### src/rtl/u_ramp.sv
// ---------------------------------------------------------------------------
// u_ramp -- thermometer-code ramp generator
//
// Holds a level (0..W-1) and presents it as a registered thermometer code.
// A new target is accepted only while idle. The level then walks one step
// per unstalled clock until it reaches the target. The first step is taken
// on the accepting edge itself.
//
// Parameters
//   W                 code width (>= 2)
//   LW                level field width, $clog2(W)+1, so out-of-range
//                     targets can still be expressed on i_tgt_lvl
//
// Ports
//   clk               rising-edge clock
//   arst_n            asynchronous active-low reset
//   i_tgt_vld         target request valid
//   i_tgt_lvl         requested level (legal 0..W-1)
//   i_tgt_cmp         request the inverted output form (sampled on accept)
//   o_tgt_rdy         block is idle and can accept a target
//   i_stall           freeze ramp progress (no effect while idle)
//   o_code            registered thermometer code of the current level
//   o_is_compliment   o_code is presented inverted
//   o_busy            ramp in progress
//   o_done            one-cycle pulse: target level reached
//   o_err             one-cycle pulse: target rejected as out of range
//
// Configuration
//   U_RAMP_ADMIT_COMPLIMENT_EN  defined: i_tgt_cmp selects the inverted form.
//                               undefined: i_tgt_cmp is ignored and o_code
//                               is always in true form.
// ---------------------------------------------------------------------------
module u_ramp #(
    parameter  int W  = 16,
    localparam int LW = $clog2(W) + 1
) (
    input  logic          clk,
    input  logic          arst_n,
    input  logic          i_tgt_vld,
    input  logic [LW-1:0] i_tgt_lvl,
    input  logic          i_tgt_cmp,
    output logic          o_tgt_rdy,
    input  logic          i_stall,
    output logic [W-1:0]  o_code,
    output logic          o_is_compliment,
    output logic          o_busy,
    output logic          o_done,
    output logic          o_err
);

    typedef enum logic [1:0] {
        IDLE = 2'd0,
        UP   = 2'd1,
        DOWN = 2'd2
    } state_t;

    state_t        state;
    logic [LW-1:0] cur;
    logic [LW-1:0] tgt;
    logic          cmp;

    logic          cmp_in;
    logic          lvl_ok;
    logic          mv_up;
    logic          arrive;
    logic          form_cmp;
    logic [LW-1:0] mv_tgt;
    logic [LW-1:0] stepped;
    logic [W-1:0]  code_hold;
    logic [W-1:0]  code_step;

    // Thermometer code of level k: bits [k-1:0] set, the rest clear.
    function automatic logic [W-1:0] therm(input logic [LW-1:0] k);
        logic [W-1:0] t;
        for (int i = 0; i < W; i++) begin
            t[i] = (LW'(i) < k);
        end
        return t;
    endfunction

`ifdef U_RAMP_ADMIT_COMPLIMENT_EN
    assign cmp_in          = i_tgt_cmp;
    assign o_is_compliment = cmp;
`else
    // The port stays for interface compatibility; the request is dropped.
    logic unused_tgt_cmp;
    assign unused_tgt_cmp  = i_tgt_cmp;
    assign cmp_in          = 1'b0;
    assign o_is_compliment = 1'b0;
`endif

    assign lvl_ok = (i_tgt_lvl <= LW'(W - 1));

    // Step computation shared by the accepting edge (idle, toward the new
    // target) and the ramp edges (toward the latched target).
    always_comb begin
        // NOTE: every output of this block gets a default before any branch,
        // so no path leaves a signal unassigned and no latch is inferred.
        mv_tgt   = tgt;
        mv_up    = (state == UP);
        form_cmp = cmp;
        if (state == IDLE) begin
            mv_tgt   = i_tgt_lvl;
            mv_up    = (i_tgt_lvl > cur);
            form_cmp = cmp_in;
        end
        stepped   = mv_up ? cur + LW'(1) : cur - LW'(1);
        arrive    = (stepped == mv_tgt);
        code_hold = therm(cur)     ^ {W{form_cmp}};
        code_step = therm(stepped) ^ {W{form_cmp}};
    end

    // NOTE: state and every output are flops updated with non-blocking
    // assignments, so all of them change together on the same edge and
    // o_code never shows a combinational glitch.
    always_ff @(posedge clk or negedge arst_n) begin
        if (!arst_n) begin
            state     <= IDLE;
            cur       <= '0;
            tgt       <= '0;
            cmp       <= 1'b0;
            o_code    <= '0;
            o_busy    <= 1'b0;
            o_done    <= 1'b0;
            o_err     <= 1'b0;
            o_tgt_rdy <= 1'b1;
        end else begin
            o_done <= 1'b0;
            o_err  <= 1'b0;
            case (state)
                IDLE: begin
                    if (i_tgt_vld) begin
                        if (!lvl_ok) begin
                            // Rejected: level, form and state are untouched.
                            o_err <= 1'b1;
                        end else begin
                            tgt <= i_tgt_lvl;
                            cmp <= cmp_in;
                            if (i_tgt_lvl == cur) begin
                                // Already there; only the form may change.
                                o_code <= code_hold;
                                o_done <= 1'b1;
                            end else begin
                                cur    <= stepped;
                                o_code <= code_step;
                                if (arrive) begin
                                    // One step away: finished on this edge.
                                    o_done <= 1'b1;
                                end else begin
                                    state     <= mv_up ? UP : DOWN;
                                    o_busy    <= 1'b1;
                                    o_tgt_rdy <= 1'b0;
                                end
                            end
                        end
                    end
                end
                UP, DOWN: begin
                    if (!i_stall) begin
                        cur    <= stepped;
                        o_code <= code_step;
                        if (arrive) begin
                            state     <= IDLE;
                            o_busy    <= 1'b0;
                            o_tgt_rdy <= 1'b1;
                            o_done    <= 1'b1;
                        end
                    end
                end
                default: begin
                    state     <= IDLE;
                    o_busy    <= 1'b0;
                    o_tgt_rdy <= 1'b1;
                end
            endcase
        end
    end

endmodule

### config.mk
export PLATFORM = asap7
export DESIGN_NAME = u_ramp
export DESIGN_NICKNAME = d
export VERILOG_FILES = /design/src/rtl/u_ramp.sv
export SDC_FILE = /design/constraint.sdc
export NUM_CORES = 1
export LEC_CHECK = 0
export ABC_AREA = 1
export BUFFER_PORTS_ARGS = -buffer_cell BUFx2_ASAP7_75t_R
export CAP_MARGIN = 20
export CORE_MARGIN = 1
export CORE_UTILIZATION = 25
export CORNER = TC
export CTS_CLUSTER_SIZE = 24
export DETAILED_ROUTE_END_ITERATION = 8
export GPL_ROUTABILITY_DRIVEN = 0
export HOLD_SLACK_MARGIN = 8.0
export PLACE_DENSITY_LB_ADDON = 0.25
export SYNTH_ARGS = -nofsm -noshare
export SYNTH_HDL_FRONTEND = slang
export SYNTH_SLANG_ARGS = --single-unit
export TNS_END_PERCENT = 5
### constraint.sdc
# times in ps, capacitances in fF
create_clock -name clk -period 1080 [get_ports clk]
set_input_delay 108 -clock clk [delete_from_list [all_inputs] [get_ports clk]]
set_output_delay 108 -clock clk [all_outputs]
set_load 5 [all_outputs]
### asap7_excerpts/config.mk
# Some lines of asap7/config.mk
# A value set with ?= is a default, which the design's own settings replace.
export DONT_USE_CELLS          = *x1p*_ASAP7* *xp*_ASAP7*
export DONT_USE_CELLS          += SDF* ICG*
export IO_PLACER_H             ?= M4
export IO_PLACER_V             ?= M5
export MIN_ROUTING_LAYER       ?= M2
export MIN_CLK_ROUTING_LAYER   ?= M4
export MAX_ROUTING_LAYER       ?= M7
### asap7_excerpts/tech.lef
# Some lines of asap7/lef/asap7_tech_1x_201209.lef
LAYER M1
  TYPE ROUTING ;
  DIRECTION VERTICAL ;
  PITCH 0.036 ;
  WIDTH 0.018 ;
END M1
LAYER M2
  TYPE ROUTING ;
  DIRECTION HORIZONTAL ;
  WIDTH 0.018 ;
  PITCH 0.045 0.036 ;
END M2
LAYER M3
  TYPE ROUTING ;
  DIRECTION VERTICAL ;
  PITCH 0.036 ;
  WIDTH 0.018 ;
END M3
LAYER M4
  TYPE ROUTING ;
  DIRECTION HORIZONTAL ;
  PITCH 0.048 ;
  WIDTH 0.024 ;
END M4
LAYER M5
  TYPE ROUTING ;
  DIRECTION VERTICAL ;
  PITCH 0.048 ;
  WIDTH 0.024 ;
END M5
LAYER M6
  TYPE ROUTING ;
  DIRECTION HORIZONTAL ;
  PITCH 0.064 ;
  WIDTH 0.032 ;
END M6
LAYER M7
  TYPE ROUTING ;
  DIRECTION VERTICAL ;
  PITCH 0.064 ;
  WIDTH 0.032 ;
  TYPE ROUTING ;
  DIRECTION VERTICAL ;
END M7
# Some lines of asap7/lef/asap7sc7p5t_28_R_1x_220121a.lef
SITE asap7sc7p5t
  CLASS CORE ;
  SIZE 0.054 BY 0.270 ;
END asap7sc7p5t
### asap7_excerpts/setRC.tcl
# Some lines of asap7/setRC.tcl
# Resistance in kohm and capacitance in fF, per um of wire. Final timing uses extracted values instead.
set_layer_rc -layer M2 -resistance 4.62311E-02 -capacitance 1.84542E-01
set_layer_rc -layer M3 -resistance 3.63251E-02 -capacitance 1.53955E-01
set_layer_rc -layer M4 -resistance 2.03083E-02 -capacitance 1.89434E-01
set_layer_rc -layer M5 -resistance 1.93005E-02 -capacitance 1.71593E-01
set_layer_rc -layer M6 -resistance 1.18619E-02 -capacitance 1.76146E-01
set_layer_rc -layer M7 -resistance 1.25311E-02 -capacitance 1.47030E-01
set_wire_rc -signal -resistance 3.23151E-02 -capacitance 1.73323E-01
set_wire_rc -clock -resistance 5.13971E-02 -capacitance 1.44549E-01
### asap7_excerpts/cells.lib
/* Excerpt of the cell library that the flow read, with its values unchanged. It holds, for a
   selection of cell families, the type with the most instances after synthesis. Some cells of the
   worst setup path after layout are included. Delay tables are given for some arcs of that path. Of
   an arc's conditions, only those that set its delay on the path are kept. All files have the units
   and conditions of the first. Other cells, attributes and tables are omitted. */
/* asap7/lib/NLDM/asap7sc7p5t_AO_RVT_TT_nldm_211120.lib.gz */
library (asap7sc7p5t_AO_RVT_TT_nldm_211120) {
  delay_model : table_lookup;
  capacitive_load_unit (1,ff);
  leakage_power_unit : "1pW";
  time_unit : "1ps";
  voltage_unit : "1V";
  nom_temperature : 25;
  nom_voltage : 0.7;
  operating_conditions (PVT_0P7V_25C) {
    process : 1;
    temperature : 25;
    voltage : 0.7;
  }
  cell (AO21x1_ASAP7_75t_R) {
    area : 0.08748;
    leakage_power () {
      value : 121.333;
    }
    pin (Y) {
      direction : output;
      function : "(A1 * A2) + (B)";
    }
    pin (A1) {
      direction : input;
      capacitance : 0.556025;
    }
    pin (A2) {
      direction : input;
      capacitance : 0.57002;
    }
    pin (B) {
      direction : input;
      capacitance : 0.570737;
    }
  }
}
/* asap7/lib/NLDM/asap7sc7p5t_INVBUF_RVT_TT_nldm_220122.lib.gz */
library (asap7sc7p5t_INVBUF_RVT_TT_nldm_211120) {
  cell (INVx1_ASAP7_75t_R) {
    area : 0.04374;
    leakage_power () {
      value : 51.1588;
    }
    pin (Y) {
      direction : output;
      function : "!A";
    }
    pin (A) {
      direction : input;
      capacitance : 0.619928;
    }
  }
}
/* asap7/lib/NLDM/asap7sc7p5t_OA_RVT_TT_nldm_211120.lib.gz */
library (asap7sc7p5t_OA_RVT_TT_nldm_211120) {
  lu_table_template (delay_template_7x7_x1) {
    variable_1 : input_net_transition;
    variable_2 : total_output_net_capacitance;
  }
  cell (OAI21x1_ASAP7_75t_R) {
    area : 0.11664;
    pin (Y) {
      direction : output;
      function : "(!A1 * !A2) + (!B)";
      timing () {
        related_pin : "B";
        timing_sense : negative_unate;
        timing_type : combinational;
        when : "(!A1 * A2)";
        cell_fall (delay_template_7x7_x1) {
          index_1 ("5, 10, 20, 40, 80, 160, 320");
          index_2 ("0.72, 1.44, 2.88, 5.76, 11.52, 23.04, 46.08");
          values ( \
            "8.22744, 10.3949, 14.5718, 22.8155, 39.2879, 71.8663, 137.19", \
            "9.81541, 11.8825, 16.1018, 24.424, 40.7615, 73.4679, 138.733", \
            "12.418, 15.0063, 19.373, 27.5656, 44.0847, 76.5652, 142.019", \
            "15.9785, 19.4435, 25.0625, 34.3845, 50.7779, 83.1818, 148.368", \
            "20.6534, 25.3402, 32.9824, 45.1841, 64.108, 96.8758, 162.109", \
            "26.772, 32.9743, 43.1117, 59.5788, 85.2036, 123.983, 189.428", \
            "34.6669, 42.8067, 56.4126, 78.2367, 112.787, 164.733, 242.815" \
          );
        }
      }
    }
    pin (A1) {
      direction : input;
      capacitance : 1.1124;
    }
    pin (A2) {
      direction : input;
      capacitance : 0.952497;
    }
    pin (B) {
      direction : input;
      capacitance : 1.25069;
    }
  }
}
/* asap7/lib/NLDM/asap7sc7p5t_SEQ_RVT_TT_nldm_220123.lib */
library (asap7sc7p5t_SEQ_RVT_TT_nldm_220123) {
  cell (DFFASRHQNx1_ASAP7_75t_R) {
    area : 0.37908;
    leakage_power () {
      value : 288.555;
    }
    pin (QN) {
      direction : output;
      function : "IQN";
    }
    pin (CLK) {
      direction : input;
      capacitance : 0.462899;
    }
    pin (D) {
      direction : input;
      capacitance : 0.561679;
    }
    pin (RESETN) {
      direction : input;
      capacitance : 0.73979;
    }
    pin (SETN) {
      direction : input;
      capacitance : 1.07945;
    }
    ff (IQN,IQNN) {
      clear : "!SETN";
      clocked_on : "CLK";
      next_state : "!D";
      preset : "!RESETN";
    }
  }
}
/* asap7/lib/NLDM/asap7sc7p5t_SIMPLE_RVT_TT_nldm_211120.lib.gz */
library (asap7sc7p5t_SIMPLE_RVT_TT_nldm_211120) {
  lu_table_template (delay_template_7x7_x1) {
    variable_1 : input_net_transition;
    variable_2 : total_output_net_capacitance;
  }
  cell (NAND2x1_ASAP7_75t_R) {
    area : 0.08748;
    leakage_power () {
      value : 91.2355;
    }
    pin (Y) {
      direction : output;
      function : "(!A) + (!B)";
    }
    pin (A) {
      direction : input;
      capacitance : 0.990183;
    }
    pin (B) {
      direction : input;
      capacitance : 0.990331;
    }
  }
  cell (NAND2x2_ASAP7_75t_R) {
    area : 0.1458;
    pin (Y) {
      direction : output;
      function : "(!A) + (!B)";
      timing () {
        related_pin : "B";
        timing_sense : negative_unate;
        timing_type : combinational;
        cell_fall (delay_template_7x7_x1) {
          index_1 ("5, 10, 20, 40, 80, 160, 320");
          index_2 ("1.44, 2.88, 5.76, 11.52, 23.04, 46.08, 92.16");
          values ( \
            "6.6907, 8.81824, 12.998, 21.2762, 37.8452, 70.8431, 136.907", \
            "8.28015, 10.4692, 14.6821, 22.9604, 39.4887, 72.4821, 138.552", \
            "10.3667, 13.2746, 17.8812, 26.0806, 42.7069, 75.7396, 141.691", \
            "13.0418, 17.0663, 23.338, 32.9277, 49.4609, 82.2981, 148.243", \
            "16.1875, 21.5632, 30.1308, 43.3229, 62.8955, 95.7651, 161.889", \
            "19.5109, 26.8865, 38.7054, 56.6255, 83.0097, 122.877, 189.065", \
            "21.7025, 32.0302, 47.9906, 72.6383, 109.152, 162.403, 242.43" \
          );
        }
      }
    }
    pin (A) {
      direction : input;
      capacitance : 1.92205;
    }
    pin (B) {
      direction : input;
      capacitance : 2.03952;
    }
  }
  cell (NOR2x1_ASAP7_75t_R) {
    area : 0.08748;
    leakage_power () {
      value : 82.0628;
    }
    pin (Y) {
      direction : output;
      function : "(!A * !B)";
    }
    pin (A) {
      direction : input;
      capacitance : 1.00136;
    }
    pin (B) {
      direction : input;
      capacitance : 1.01718;
    }
  }
}
# After elaboration in Yosys (flattened, before gate mapping)
# Cells that the tools add are included.
[word_totals]
ff_bits = 32
wordCells = 105
[op_classes]
addsub = 2
n_lt_le_gt_ge = 34
n_eq_ne = 10
n_mux = 44
n_reduce_logical = 7
[ops]
columns = ["operator", "count"]
rows = [
  ["$lt A4 B5 Y1 const A", 16],
  ["$mux W16", 4],
  ["$lt A3 B5 Y1 const A", 8],
  ["$pmux W16 S2", 1],
  ["$mux W5", 6],
  ["$mux W1", 21],
  ["$lt A1 B5 Y1 const A", 4],
  ["$lt A2 B5 Y1 const A", 4],
  ["$mux W2", 7],
  ["$ne A2 B2 Y1 const B", 6],
  ["$eq A5 B5 Y1", 2],
  ["$pmux W5 S2", 1],
  ["$pmux W1 S2", 3],
  ["$reduce_and A6 Y1", 1],
  ["$add A5 B1 Y5 const B", 1],
  ["$gt A5 B5 Y1", 1],
  ["$le A5 B4 Y1 const B", 1],
  ["$reduce_and A5 Y1", 1],
  ["$sub A5 B1 Y5 const B", 1],
  ["$pmux W2 S2", 1],
  ["$reduce_and A4 Y1", 1],
  ["$reduce_and A3 Y1", 1],
  ["$eq A2 B1 Y1 const B", 1],
  ["$eq A2 B2 Y1 const B", 1],
  ["other kinds (3)", 3],
]

# Logic depth before layout (Yosys ltp)
[logic_depth]
ltp_word = 9
mapped_depth = 15
mapped_depth_nobuf = 14

# Worst setup path before layout
# OpenSTA, ideal clock, no wires.
[synth_path]
path_kind = "input port to flip-flop"
start = "input i_tgt_lvl[1]"
end = "register o_code[1]"
setup_time_ps = 26.9
arrival_ps = 437.2
path_slack_ps = 615.8
stages = 15
path_buffers = 1
path_cell_list = "BUFx3 NOR2x1 NOR2x1 NAND3x1 OAI21x1 OAI21x1 OAI21x1 NAND3x2 NAND2x2 NAND2x2 NOR2x2 NAND2x2 INVx2 AO21x1 OAI21x1"
[synth_between]
elab_chain_cells = 8
[synth_rtl]
columns = ["element", "line", "source"]
rows = [
  ["from (decl)", "40", "input logic [LW-1:0] i_tgt_lvl,"],
  ["$gt A5 B5 Y1", "104", "mv_up = (i_tgt_lvl > cur);"],
  ["$mux W1", "102", "if (state == IDLE) begin"],
  ["$mux W5", "107", "stepped = mv_up ? cur + LW'(1) : cur - LW'(1);"],
  ["$lt A1 B5 Y1", "76", "t[i] = (LW'(i) < k);"],
  ["$mux W16", "139", "if (i_tgt_lvl == cur) begin"],
  ["$mux W16", "133", "if (!lvl_ok) begin"],
  ["$mux W16", "132", "if (i_tgt_vld) begin"],
  ["$pmux W16 S2", "130", "case (state)"],
  ["to (signal assigned)", "141", "o_code <= code_hold;"],
  ["to (signal assigned)", "145", "o_code <= code_step;"],
  ["to (signal assigned)", "161", "o_code <= code_step;"],
  ["to (decl)", "44", "output logic [W-1:0] o_code,"],
]
# Several ways; a longest one is shown, not always the timed one. The select of a mux whose other input is x is not followed.
# A chain may end at the register's enable or synchronous reset.

# Worst setup path after layout
[layout_path]
start = "register cur[4]"
end = "register o_code[1]"
[layout_between]
elab_chain_cells = 8
[layout_rtl]
columns = ["element", "line", "source"]
rows = [
  ["from (decl)", "58", "logic [LW-1:0] cur;"],
  ["from (signal assigned)", "144", "cur <= stepped;"],
  ["from (signal assigned)", "160", "cur <= stepped;"],
  ["$gt A5 B5 Y1", "104", ""],
  ["$mux W1", "102", ""],
  ["$mux W5", "107", ""],
  ["$lt A1 B5 Y1", "76", ""],
  ["$mux W16", "139", ""],
  ["$mux W16", "133", ""],
  ["$mux W16", "132", ""],
  ["$pmux W16 S2 (*)", "130", ""],
]
# Every way passes the cells marked *; elsewhere a longest branch is shown, timed or not. The select of a mux whose other input is x is not followed.

# The excerpt's cells in the synthesized netlist
[synth_cells_by_type]
columns = ["cell", "count", "area_um2"]
rows = [
  ["INVx1", 64, 2.799],
  ["NOR2x1", 51, 4.461],
  ["AO21x1", 33, 2.887],
  ["DFFASRHQNx1", 32, 12.131],
  ["NAND2x1", 29, 2.537],
  ["OAI21x1", 24, 2.799],
  ["NAND2x2", 5, 0.729],
  ["types not in the excerpt (25)", 101, 11.547],
  ["total", 339, 39.891],
]

# Slew, load and delay along the final worst setup path
# Extracted parasitics: loads include the wires, and delays are computed at the effective capacitance, not at the whole load.
[layout_launch]
path_kind = "flip-flop to flip-flop"
launch_clk_at_ps = 54.0
[layout_path_arcs]
columns = ["cell", "arc", "edges", "wire_delay_in_ps", "in_slew_ps", "fanout", "load_fF", "cell_delay_ps", "t_out_ps"]
rows = [
  ["DFFASRHQNx1", "CLK to QN", "rise to fall", 0.0, 20.1, 10, 10.46, 101.9, 155.9],
  ["XOR2x1", "A to Y", "fall to fall", 2.7, 93.2, 3, 3.51, 46.8, 205.4],
  ["NAND3x1", "A to Y", "fall to rise", 0.2, 41.7, 3, 3.22, 33.1, 238.7],
  ["OAI21x1", "A1 to Y", "rise to fall", 0.3, 40.9, 2, 2.16, 18.8, 257.7],
  ["OAI21x1", "A2 to Y", "fall to rise", 0.2, 29.2, 9, 11.20, 56.1, 314.1],
  ["OAI21x1", "B to Y", "rise to fall", 2.0, 108.7, 4, 6.47, 52.7, 368.8],
  ["NAND3x2", "A to Y", "fall to rise", 0.4, 65.7, 2, 3.20, 30.9, 400.1],
  ["NAND2x2", "B to Y", "rise to fall", 0.2, 38.5, 3, 4.65, 20.3, 420.6],
  ["NAND2x2", "B to Y", "fall to rise", 0.5, 25.9, 2, 4.23, 21.5, 442.5],
  ["NOR2x2", "B to Y", "rise to fall", 0.1, 27.2, 5, 5.65, 21.7, 464.4],
  ["NAND2x2", "B to Y", "fall to rise", 0.7, 33.2, 2, 1.88, 17.7, 482.8],
  ["INVx2", "A to Y", "rise to fall", 0.1, 23.2, 3, 2.51, 12.7, 495.6],
  ["AO21x1", "A1 to Y", "fall to fall", 0.2, 14.1, 1, 1.72, 26.5, 522.3],
  ["OAI21x1", "B to Y", "fall to rise", 0.2, 17.2, 1, 0.65, 9.2, 531.6],
]
[layout_capture]
arrival_ps = 531.7
required_ps = 1114.3
path_slack_ps = 582.6

==> results by group <==
Setup path
  • Origin of the critical flop-to-flop path: cur[4]
  • Critical Setup Path Class: register to register
  • Worst Path Required: 1114 ps
  • Capturing point of the worst reg2reg path: o_code[1]
  • Element type at the critical path end: register
  • Type of element launching the critical path: register
  • Flop2flop setup slack: 583 ps
  • Worst Reg2Reg Path Length in Cells: 13
  • Worst-path maximum fanout: 10
  • Arr. time, crit path: 532 ps

Drt
  • Drt initial violations: 29
  • Detailed-route wire length: 819 um
  • Per-cell via count in the routed design: 5.887
  • Routed length on M4: 46 um
  • Total number of vias: 2861
  • Router iterations before antenna repair: 3
  • Total M3 wirelength after detailed routing: 390 um
  • Number of antenna-violating nets in the routed design: 0
  • Final routed DRC violation total: 0
  • Mean routed wirelength per cell: 1.685 um
  • M2 wire length: 356 um

Clock network
  • Clock tree from TritonCTS: done
  • Reg clk slew, reported paths: 21 ps
  • Insertion delay to the later sink of the worst-skew pair: 55 ps
  • H-tree Lvls: 2
  • Clock sinks: 32
  • CTS hold repair buffers: 0
  • Post-CTS Setup Repair Bufs: 0
  • Number of cells upsized or downsized after cts: 0
  • Root Buffer Master: BUFx4
  • CTS buffer count: 5
  • Maximum clock path buffer count: 2

Synthesis
  • Combined area of all synthesized cells: 39.89 um2
  • Cell taking the most area after synthesis: DFFASRHQNx1
  • Synthesized-area fraction occupied by ao, oa, aoi and oai cells: 25.77%
  • Register area share after synthesis: 30.41%
  • Proportion of netlist area held by the largest area contributor: 30.41%
  • Post-synthesis xor/xnor area fraction: 2.851%
  • Simple-gate area share of the yosys netlist: 30.81%
  • Fraction of the mapped netlist area in adder cells: 0%
  • Syn Area/Cell: 0.1177 um2
  • Post-synthesis sequential element count: 32
  • Dominant combinational cell family by area after synthesis: simple AND/OR/NAND/NOR gates
  • Leading cell types by total area after synthesis: DFFASRHQNx1, NOR2x1, AO21x1
  • YS warnings: 1
  • Number of cells produced by synthesis: 339
  • Count of cell types in the netlist: 32

Cells and area
  • FILL cells: 770
  • Fraction of layout cells with a size suffix above 1: 19.54%
  • Diode insertion count for antenna repair: 0
  • Net total in the final layout: 403
  • Layout overhead on the synthesized area: 14.55%
  • End-of-flow core utilization: 29.24%
  • Leading cell type in the layout, fill and taps excluded: INVx1
  • Commonest non-fill, non-tap cells in the layout: INVx1, NOR2x1, AO21x1

STA
  • Final Hold Violating Endpoints: 0
  • Unrepaired setup endpoints after global routing: no
  • Final setup violation count: 0
  • Final period demand of the worst path: 497.4 ps
  • Setup clock skew after layout: 3.469 ps
  • Tightest Pin Transition: 147.9 ps
  • Number of slew-limit violations in the final report: 0
  • Highest clock rate: 2011 MHz
  • Total negative slack: 0 ps
  • Worst hold slack: 56.06 ps
  • Max transition margin: 53.77%
  • Part of the cycle the worst path needs: 46.05%

Placement
  • IO buf count: 28
  • Hpwl dp: 638.6 um

Run status
  • Result of the run: finished, final reports clean

Min path
  • Hold path startpoint: o_code[5]
  • Instance count along the most critical hold path: 1
  • Worst Hold Endpoint: o_code[5]
  • Classification of the worst-slack hold path: register to register

Run
  • Maxcap violations: 0

GRT
  • Total routing resource utilization after global routing: 4.911%
  • Most utilized layer in the global route result: M2
  • M4 Resource Use GR: 1.154%
  • Routing usage on M2: 11.73%
  • Maximum number of pins on one net before global-route repair: 33
  • Number of global-route vias before repair: 2711
  • Total congestion overflow after global routing: 0
  • Global-route wire length before repair: 1354 um
  • M3 Track Usage GR: 9.561%

Floorplan
  • Core Rows: 46
  • Die X-Extent: 14.63 um
  • Starting Density: 25.53%
  • I/O pin total: 31
  • Die area: 214.1 um2
  • Vertical extent of the die: 14.63 um
  • Core region area: 156.3 um2
## final cells by class
type | count | area (um2) | area share, %
multi-input combinational | 228 | 23.71 | 51.88
clock buffer | 8 | 0.8311 | 1.819
sequential | 32 | 12.13 | 26.55
timing repair buffer | 28 | 2.041 | 4.467
tap | 92 | 2.683 | 5.871
tie | 33 | 1.443 | 3.159
inverter | 65 | 2.858 | 6.254
## how the worst max path moves through the flow
stage	depth (start not counted)	to	start	slack, ps
2_1_floorplan	15	o_code[1]	i_tgt_lvl[1]	616
3_3_place_gp	14	o_code[1]	i_tgt_lvl[4]	571
3_5_place_dp	14	o_code[1]	i_tgt_lvl[4]	565
4_1_cts	14	o_code[1]	cur[0]	584
5_1_grt	8	o_code[14]	state[1]	560
6_report	13	o_code[1]	cur[4]	583
## per-stage QoR
step | cells | instance area [um2] | setup slack, ps
floorplan | 370 | 41.25 | 615.8
global placement | 478 | 44.86 | 570.7
detailed placement | 478 | 44.86 | 565.4
CTS | 486 | 45.69 | 583.6
global route | 486 | 45.69 | 560.0
finish | 486 | 45.69 | 582.6
## critical path, stage by stage (launching register included)
cell	delay, ps
DFFASRHQNx1	102
XOR2x1	47
NAND3x1	33
OAI21x1	19
OAI21x1	56
OAI21x1	53
NAND3x2	31
NAND2x2	20
NAND2x2	21
NOR2x2	22
NAND2x2	18
INVx2	13
AO21x1	27
OAI21x1	9
## synth_stat cells (all sizes together)
library cell and instances:
AND2 16, AND3 12, AO21 35, AO32 3
AOI21 18, AOI22 4, BUF 12, DFFASRHQN 32
INV 65, NAND2 34, NAND3 7, NOR2 53
NOR3 3, OA21 5, OA211 1, OA22 2
OAI21 24, OAI22 3, OR3 1, TIEHI 1
TIELO 1, XNOR2 1, XOR2 6
## cell families (layout without fill, tap and decap cells)
| family | after synthesis | in the layout |
|---|---|---|
| and+or+nand+nor | 126 | 126 |
| AOI/OAI and AO/OA | 95 | 95 |
| DFF | 32 | 32 |
| buffers and inverters | 77 | 101 |
| other | 2 | 33 |
| xor gates and xnor gates | 7 | 7 |
## sequential cells by signal, summed over array words and instances (netlist names)
name	flops
o_busy	1
o_code	16
tgt	5
cur	5
o_tgt_rdy	1
o_done	1
state	2
o_err	1
## per-layer routing
metal,up-vias,part of all wire [%]
M6,0,0
M4,19,5.6
M7,-,0
M3,92,48
M5,0,3.2
M2,1607,43
M1,1143,-
Power is left out: the tool's default activity adds up to more than one toggle a clock period on the data nets, which glitch-free logic cannot reach.
